## src/rtl/rv_pkg.sv

```systemverilog
// ---------------------------------------------------------------------------
// rv_pkg
// Shared RV32 decode constants for the decode stage and its register file.
//   XLEN / PC_W         : data width and PC width used across the pipeline
//   OPC_*               : the four opcodes the downstream ALU understands
//   F7_ALT, F3_SLL/SR   : funct fields that change how the immediate is formed
//   instr_class_e       : coarse instruction class derived from the opcode
//   classify()          : opcode -> instr_class_e
// ---------------------------------------------------------------------------
package rv_pkg;

  localparam int XLEN = 32;
  localparam int PC_W = 8;

  localparam logic [6:0] OPC_RTYPE = 7'b0110011;
  localparam logic [6:0] OPC_ITYPE = 7'b0010011;
  localparam logic [6:0] OPC_LUI   = 7'b0110111;
  localparam logic [6:0] OPC_AUIPC = 7'b0010111;

  localparam logic [6:0] F7_ALT = 7'b0100000;
  localparam logic [2:0] F3_SLL = 3'b001;
  localparam logic [2:0] F3_SR  = 3'b101;

  typedef enum logic [1:0] {
    CLS_R,
    CLS_I,
    CLS_U,
    CLS_ILL
  } instr_class_e;

  function automatic instr_class_e classify(input logic [6:0] opc);
    instr_class_e cls;
    case (opc)
      OPC_RTYPE:          cls = CLS_R;
      OPC_ITYPE:          cls = CLS_I;
      OPC_LUI, OPC_AUIPC: cls = CLS_U;
      default:            cls = CLS_ILL;
    endcase
    return cls;
  endfunction

endpackage

```

## src/rtl/regfile_2r1w.sv

```systemverilog
// ---------------------------------------------------------------------------
// regfile_2r1w
// 32 x XLEN register file, two combinational read ports, one write port.
// x0 always reads zero and ignores writes. A write presented in the same
// cycle as a read of the same (non-zero) index is forwarded to the read port.
// Ports:
//   clk, rst            : clock, asynchronous active-high reset (clears all)
//   rs1_idx / rs1_data  : read port 1
//   rs2_idx / rs2_data  : read port 2
//   wb_en, wb_rd,
//   wb_data             : write port, committed on rising clk
// ---------------------------------------------------------------------------
module regfile_2r1w #(
  parameter int XLEN = 32
) (
  input  logic            clk,
  input  logic            rst,
  input  logic [4:0]      rs1_idx,
  output logic [XLEN-1:0] rs1_data,
  input  logic [4:0]      rs2_idx,
  output logic [XLEN-1:0] rs2_data,
  input  logic            wb_en,
  input  logic [4:0]      wb_rd,
  input  logic [XLEN-1:0] wb_data
);

  logic [XLEN-1:0] regs [32];

  // Entry 0 is never written, so it stays at its reset value of zero.
  always_ff @(posedge clk or posedge rst) begin
    if (rst) begin
      for (int i = 0; i < 32; i++) begin
        regs[i] <= '0;
      end
    end else if (wb_en && (wb_rd != 5'd0)) begin
      regs[wb_rd] <= wb_data;
    end
  end

  // Same-cycle write data takes priority over the stored value.
  always_comb begin
    rs1_data = '0;
    if (rs1_idx != 5'd0) begin
      if (wb_en && (wb_rd == rs1_idx)) rs1_data = wb_data;
      else                             rs1_data = regs[rs1_idx];
    end
  end

  always_comb begin
    rs2_data = '0;
    if (rs2_idx != 5'd0) begin
      if (wb_en && (wb_rd == rs2_idx)) rs2_data = wb_data;
      else                             rs2_data = regs[rs2_idx];
    end
  end

endmodule

```

## src/rtl/id_stage.sv

```systemverilog
// ---------------------------------------------------------------------------
// id_stage
// Decode / operand-fetch stage feeding the RV32 ALU. Accepts one instruction
// per cycle over valid/ready, decodes fields, reads the register file and
// registers the ALU operand bundle (latency 1 cycle).
// Ports:
//   clk, rst             : clock, asynchronous active-high reset
//   if_valid/if_ready    : fetch handshake; if_instr, if_pc instruction + PC
//   ex_valid/ex_ready    : bundle handshake to ALU / writeback
//   ex_opcode..ex_pc     : decoded fields of the held bundle
//   ex_rs1_val/rs2_val   : operand values (kept current while held)
//   ex_rd, ex_wb_en      : destination and whether it is written
//   ex_illegal           : opcode outside the supported set
//   wb_en, wb_rd, wb_data: register file write port (ALU result)
// ---------------------------------------------------------------------------
module id_stage
  import rv_pkg::*;
#(
  parameter int XLEN = rv_pkg::XLEN,
  parameter int PC_W = rv_pkg::PC_W
) (
  input  logic            clk,
  input  logic            rst,
  input  logic            if_valid,
  output logic            if_ready,
  input  logic [31:0]     if_instr,
  input  logic [PC_W-1:0] if_pc,
  output logic            ex_valid,
  input  logic            ex_ready,
  output logic [6:0]      ex_opcode,
  output logic [6:0]      ex_funct7,
  output logic [2:0]      ex_funct3,
  output logic [11:0]     ex_imm,
  output logic [19:0]     ex_uimm,
  output logic [PC_W-1:0] ex_pc,
  output logic [XLEN-1:0] ex_rs1_val,
  output logic [XLEN-1:0] ex_rs2_val,
  output logic [4:0]      ex_rd,
  output logic            ex_wb_en,
  output logic            ex_illegal,
  input  logic            wb_en,
  input  logic [4:0]      wb_rd,
  input  logic [XLEN-1:0] wb_data
);

  logic [6:0]   f_opc;
  logic [4:0]   f_rd;
  logic [2:0]   f_f3;
  logic [4:0]   f_rs1;
  logic [4:0]   f_rs2;
  logic [6:0]   f_f7;
  instr_class_e cls;

  assign f_opc = if_instr[6:0];
  assign f_rd  = if_instr[11:7];
  assign f_f3  = if_instr[14:12];
  assign f_rs1 = if_instr[19:15];
  assign f_rs2 = if_instr[24:20];
  assign f_f7  = if_instr[31:25];
  assign cls   = classify(f_opc);

  logic [XLEN-1:0] rf_rs1;
  logic [XLEN-1:0] rf_rs2;

  regfile_2r1w #(.XLEN(XLEN)) u_regfile (
    .clk      (clk),
    .rst      (rst),
    .rs1_idx  (f_rs1),
    .rs1_data (rf_rs1),
    .rs2_idx  (f_rs2),
    .rs2_data (rf_rs2),
    .wb_en    (wb_en),
    .wb_rd    (wb_rd),
    .wb_data  (wb_data)
  );

  logic            d_use_rs1;
  logic            d_use_rs2;
  logic [6:0]      d_f7;
  logic [2:0]      d_f3;
  logic [11:0]     d_imm;
  logic [19:0]     d_uimm;
  logic [XLEN-1:0] d_rs1_val;
  logic [XLEN-1:0] d_rs2_val;
  logic            d_wb_en;
  logic            d_illegal;

  // Shift-immediates carry funct7 in the upper immediate bits, so the
  // immediate is only the 5-bit shamt in that case.
  always_comb begin
    d_use_rs1 = 1'b0;
    d_use_rs2 = 1'b0;
    d_f7      = '0;
    d_f3      = '0;
    d_imm     = '0;
    d_uimm    = '0;
    d_illegal = 1'b0;
    case (cls)
      CLS_R: begin
        d_use_rs1 = 1'b1;
        d_use_rs2 = 1'b1;
        d_f7      = f_f7;
        d_f3      = f_f3;
      end
      CLS_I: begin
        d_use_rs1 = 1'b1;
        d_f3      = f_f3;
        if ((f_f3 == F3_SLL) || (f_f3 == F3_SR)) begin
          d_f7  = f_f7;
          d_imm = {7'b0, if_instr[24:20]};
        end else begin
          d_imm = if_instr[31:20];
        end
      end
      CLS_U: begin
        d_use_rs1 = 1'b1;
        d_uimm    = if_instr[31:12];
      end
      default: begin
        d_illegal = 1'b1;
      end
    endcase
    d_wb_en   = !d_illegal && (f_rd != 5'd0);
    d_rs1_val = d_use_rs1 ? rf_rs1 : '0;
    d_rs2_val = d_use_rs2 ? rf_rs2 : '0;
  end

  logic load;
  assign if_ready = !ex_valid || ex_ready;
  assign load     = if_valid && if_ready;

  // Source indices of the held bundle, needed to keep its operands current
  // while the ALU stalls.
  logic [4:0] held_rs1;
  logic [4:0] held_rs2;
  logic       held_use_rs1;
  logic       held_use_rs2;

  always_ff @(posedge clk or posedge rst) begin
    if (rst) begin
      ex_valid     <= 1'b0;
      ex_opcode    <= '0;
      ex_funct7    <= '0;
      ex_funct3    <= '0;
      ex_imm       <= '0;
      ex_uimm      <= '0;
      ex_pc        <= '0;
      ex_rs1_val   <= '0;
      ex_rs2_val   <= '0;
      ex_rd        <= '0;
      ex_wb_en     <= 1'b0;
      ex_illegal   <= 1'b0;
      held_rs1     <= '0;
      held_rs2     <= '0;
      held_use_rs1 <= 1'b0;
      held_use_rs2 <= 1'b0;
    end else if (load) begin
      ex_valid     <= 1'b1;
      ex_opcode    <= f_opc;
      ex_funct7    <= d_f7;
      ex_funct3    <= d_f3;
      ex_imm       <= d_imm;
      ex_uimm      <= d_uimm;
      ex_pc        <= if_pc;
      ex_rs1_val   <= d_rs1_val;
      ex_rs2_val   <= d_rs2_val;
      ex_rd        <= f_rd;
      ex_wb_en     <= d_wb_en;
      ex_illegal   <= d_illegal;
      held_rs1     <= f_rs1;
      held_rs2     <= f_rs2;
      held_use_rs1 <= d_use_rs1;
      held_use_rs2 <= d_use_rs2;
    end else if (ex_ready) begin
      ex_valid <= 1'b0;
    end else if (ex_valid && wb_en && (wb_rd != 5'd0)) begin
      // Stalled bundle: pick up writebacks to its sources so it never
      // issues with a stale operand.
      if (held_use_rs1 && (wb_rd == held_rs1)) ex_rs1_val <= wb_data;
      if (held_use_rs2 && (wb_rd == held_rs2)) ex_rs2_val <= wb_data;
    end
  end

endmodule

```

## config.mk

```make
export PLATFORM = asap7
export DESIGN_NAME = id_stage
export DESIGN_NICKNAME = d
export VERILOG_FILES = /design/src/rtl/rv_pkg.sv /design/src/rtl/regfile_2r1w.sv /design/src/rtl/id_stage.sv
export SDC_FILE = /design/constraint.sdc
export NUM_CORES = 2
export LEC_CHECK = 0
export BUFFER_PORTS_ARGS = -buffer_cell BUFx3_ASAP7_75t_R
export CORE_UTILIZATION = 54
export CORNER = BC
export DETAILED_ROUTE_END_ITERATION = 7
export PLACE_DENSITY_LB_ADDON = 0.25
export SLEW_MARGIN = 25
export SYNTH_ARGS = -nofsm -noshare
export SYNTH_HDL_FRONTEND = slang
export SYNTH_SLANG_ARGS = --single-unit
```

## constraint.sdc

```tcl
# times in ps, capacitances in fF
create_clock -name clk -period 3540 [get_ports clk]
set_clock_uncertainty 5 [all_clocks]
set_input_delay 531 -clock clk [delete_from_list [all_inputs] [get_ports clk]]
set_output_delay 531 -clock clk [all_outputs]
set_load 10 [all_outputs]
```

# Word-level counts from Yosys, hierarchy flattened
# Index checks and enable logic that the tools add are counted.
# word_totals
ff_bits,1165
out_inout_bits,130
# classes
order_cmp,4
eq_ne,13
muxes,35
bitwise,3
reduce_logical,27
# op_table
op,n
1024-bit bitwise mux,1
32-bit 2-to-1 mux,19
32-bit binary-select mux with 5-bit select,2
32-bit demux with 5-bit select,1
12-bit 2-to-1 mux,2
5-bit equality test,4
20-bit 2-to-1 mux,1
5-bit nonzero test,4
6-bit >= comparator (second input constant),3
5-bit NOT with 6-bit output,3
7-bit by 5-bit equality test with 1-bit output (second input constant),2
7-bit by 6-bit equality test with 1-bit output (second input constant),2
7-bit one-hot mux with 2 select lines,1
1-bit logical AND,10
2-bit nonzero test,4
7-bit 2-to-1 mux,1
6-bit by 1-bit < comparator with 1-bit output (second input constant),1
2-bit one-hot mux with 3 select lines,1
3-bit AND reduction,2
1-bit 2-to-1 mux,5
2-bit OR reduction,2
3-bit by 1-bit equality test with 1-bit output (second input constant),1
3-bit equality test (second input constant),1
3-bit 2-to-1 mux,1
other kinds (7),8

# Longest topological paths before layout
# logic_depth
depth_word,8
ltp_mapped,11

# By module
# A second synthesis with hierarchy kept.
# unflattened
hier_cells,7982
hier_area_um2,1050.197
# by_module_without_submodules
module,instances,cells_per_inst,area_each_um2
regfile_2r1w,1,7160,936.998
id_stage,1,822,113.199

# Worst setup path after synthesis
# Ideal clock, no wire load.
# synth_path
kind,input to output
from,input ex_ready
to,output if_ready
arrival_ps,573.8
required_time_ps,3004.0
path_slack_ps,2430.2
stages,2
path_buffers,0
cell_sequence,NOR2x1 > INVx1
# synth_via
elab_chain_cells,1
# synth_rtl
item,line,text
start: declaration,id_stage.sv:29,"input logic ex_ready,"
1-bit logical OR,id_stage.sv:129,assign if_ready = !ex_valid || ex_ready;
end: declaration,id_stage.sv:25,"output logic if_ready,"
# Every way passes these cells.

# Worst setup path after layout
# Same ends and word-level chain as after synthesis.

==> impl_metrics.tcl <==
set metrics [dict create \
    hold_viol 0 \
    r2r_start "ex_valid" \
    die_h_um 45.8 \
    timing.hold.ws_ps 33.3 \
    mostFrequentLayoutCell "NAND2x1" \
    cp_max_fo 3 \
    ys.flop_type "DFFASRHQNx1" \
    async_flop_share 1.00 \
    finalSetupViolations 0 \
    top_level_ports 212 \
    drcViolationCount 0 \
    routed_wl_um 33900 \
    cts-root-buf "BUFx16f" \
    start_util 0.544 \
    grt_pass1_wl_um 46800 \
    utilization 0.579 \
    tns_ps 0 \
    min_path_cells 1 \
    tightestPinTransition_ps 313 \
    worst-path-buf-inv 3 \
    finalCriticalPeriod_ps 1124 \
    fin_cells 8894 \
    design_area_um2 1100 \
    end_kind "output port" \
    drive_gt1_frac 0.326 \
    rsz0062_at_grt "no" \
    hold_end "ex_wb_en" \
    worst-setup-path-type "input port to output port" \
    reg2reg_depth 8 \
    antenna-diode-count 0 \
    total_power_mw 1.59 \
    dieWidth_um 45.8 \
    p_leak_nw 579 \
    outcome "completed" \
    rrSetupSlack_ps 3122 \
    synthCells 7726 \
    worst_r2r_endpoint "ex_rs2_val[24]" \
    overflow 0 \
    drv_cap 0 \
    yosysUniqueCellTypes 42 \
    avgSynthCellArea_um2 0.134 \
    synthesis.area_um2 1030 \
    yosys_warnings 1 \
    dr.first_iter.drc_count 2848 \
    placed_area_um2 1070 \
    cp_slowest_cell "BUFx3" \
    fin_crit_sh 0.318 \
    grt_pass1_vias 69265 \
    cellPowerDensity_nw_per_um2 1440 \
    final_cell_mix "1419 x NAND2x1, 1179 x OA21x2, 1133 x DFFASRHQNx1, 1133 x TIEHIx1, 786 x OA211x2" \
    crit_chain "BUFx3 > NOR2x1 > INVx1 > BUFx3" \
    hpwl_um 19000 \
    clock_latency_ps 84 \
    track_usage 0.186 \
    crit_required_ps 3004 \
    htree_levels 2 \
    cts_tree "built" \
    ys_seq_area_frac 0.415 \
    io_buffers 211 \
    dp_slack_ps 2416 \
    rows 161 \
    drt_pass1_iterations 5 \
    grt_max_degree 122 \
    worst_setup_path_start_kind "input port" \
    clk_transition_reported_paths_ps 15 \
    dieArea_um2 2090 \
    cts-root-to-sink-buffers 3 \
    cp_common_cell "BUFx3" \
    nets 8528 \
    ir_worst_vdd_mv 1.23 \
    cpPeakStageDelay_ps 22 \
    cp_top_family "buffers and inverters" \
    ant_nets 0 \
    slew_headroom 0.0211 \
    route.vias.total 84122 \
    hold_buffers 0 \
    slew_viol_final 0 \
    clock_sinks 1133 \
    area_delta_synth_final_pct 6.43 \
    cts_setup_buffers 0 \
    gp_congestion 0.606 \
    cts_buffers 59 \
    setup_slack_ps 2416 \
    min_path_type "flip-flop to flip-flop" \
    arrival_ps 588 \
    place_inst 8782 \
    timing.fmax_ghz 0.889 \
    hold_start "ex_wb_en" \
    core_um2 1900 \
    viasPerCell 9.46 \
    wl_per_cell_um 3.81 \
    yosys_register_bits 1133 \
    post_cts_resized 0 \
]
==> cell usage after synthesis (all sizes together), types with 4 or more instances <==
cell | count | area share
AND2 | 127 | 0.011
AND3 | 58 | 0.0049
AND4 | 7 | 0.00069
AO21 | 705 | 0.060
AO22 | 4 | 0.00051
AO221 | 24 | 0.0034
AO32 | 101 | 0.011
AO33 | 12 | 0.0017
AOI21 | 12 | 0.0014
AOI211 | 68 | 0.012
AOI22 | 31 | 0.0044
AOI221 | 5 | 0.00099
BUF | 812 | 0.059
DFFASRHQN | 1133 | 0.42
INV | 614 | 0.026
NAND2 | 1440 | 0.12
NOR2 | 72 | 0.0061
OA21 | 1179 | 0.12
OA211 | 786 | 0.089
OA22 | 11 | 0.0016
OA31 | 14 | 0.0030
OA33 | 11 | 0.0016
OAI21 | 115 | 0.013
OAI22 | 5 | 0.00071
OR2 | 133 | 0.011
OR3 | 108 | 0.0091
OR4 | 112 | 0.011
OR5 | 7 | 0.00079
XOR2 | 10 | 0.0016
==> worst max-delay path by stage <==
stage	slack, ps	depth (start not counted)	startpoint	to
2_1_floorplan	809	1	rst	ex_funct3[0]
3_3_place_gp	2416	4	ex_ready	if_ready
3_5_place_dp	2416	4	ex_ready	if_ready
4_1_cts	2416	4	ex_ready	if_ready
5_1_grt	2414	4	ex_ready	if_ready
6_report	2416	4	ex_ready	if_ready
==> state kept, by name (all words and copies together) (netlist names), 7 cells and up <==
name and count:
u_regfile.regs 992, ex_pc 8, ex_rs1_val 32, ex_opcode 7, ex_uimm 20, ex_funct7 7, ex_imm 12, ex_rs2_val 32
==> cells by family after synthesis <==
logic type,count (synthesis),synth area share
AOI/OAI and AO/OA,3085,0.320
and+or+nand+nor,2069,0.177
buffers and inverters,1426,0.0854
DFF,1133,0.415
xor gates and xnor gates,12,0.00188
other,1,0.0000423
==> power breakdown <==
part / leakage (nW) / total, mW / switching, mW / internal, mW
combinational: 410 / 0.510 / 0.243 / 0.267
sequential: 137 / 0.640 / 0.0796 / 0.560
clock: 32.1 / 0.440 / 0.181 / 0.259
==> layer usage <==
layer / global-route usage / vias up / share of wire / wire length (um)
M5: 0.0396 / 38 / 0.035 / 1190
M7: 0 / - / 0 / 0
M6: 0.00114 / 0 / 0.0014 / 48
M4: 0.0808 / 871 / 0.20 / 6800
M2: 0.422 / 46736 / 0.29 / 9760
M3: 0.375 / 9605 / 0.47 / 16100
M1: - / 26872 / - / -
==> worst register-to-register path: stages (launching register included) <==
cell and delay [ps]:
DFFASRHQNx1 50, OAI21x1 15, BUFx6f 26, OR5x1 66, NOR2x1 52, AND3x1 30
AO21x1 68, AO32x1 66, OA21x2 19
==> final cells by class <==
type / instances / area [um^2]
Clock inverter: 16 / 1.63
Tie cell: 1133 / 49.6
Multi-Input combinational cell: 5166 / 518
Tap cell: 403 / 11.8
Inverter: 614 / 27.1
Clock buffer: 90 / 30.5
Fill cell: 9747 / 799
Sequential cell: 1133 / 429
Timing Repair Buffer: 339 / 32.9
No activity file was read; power rests on OpenSTA's default activity.
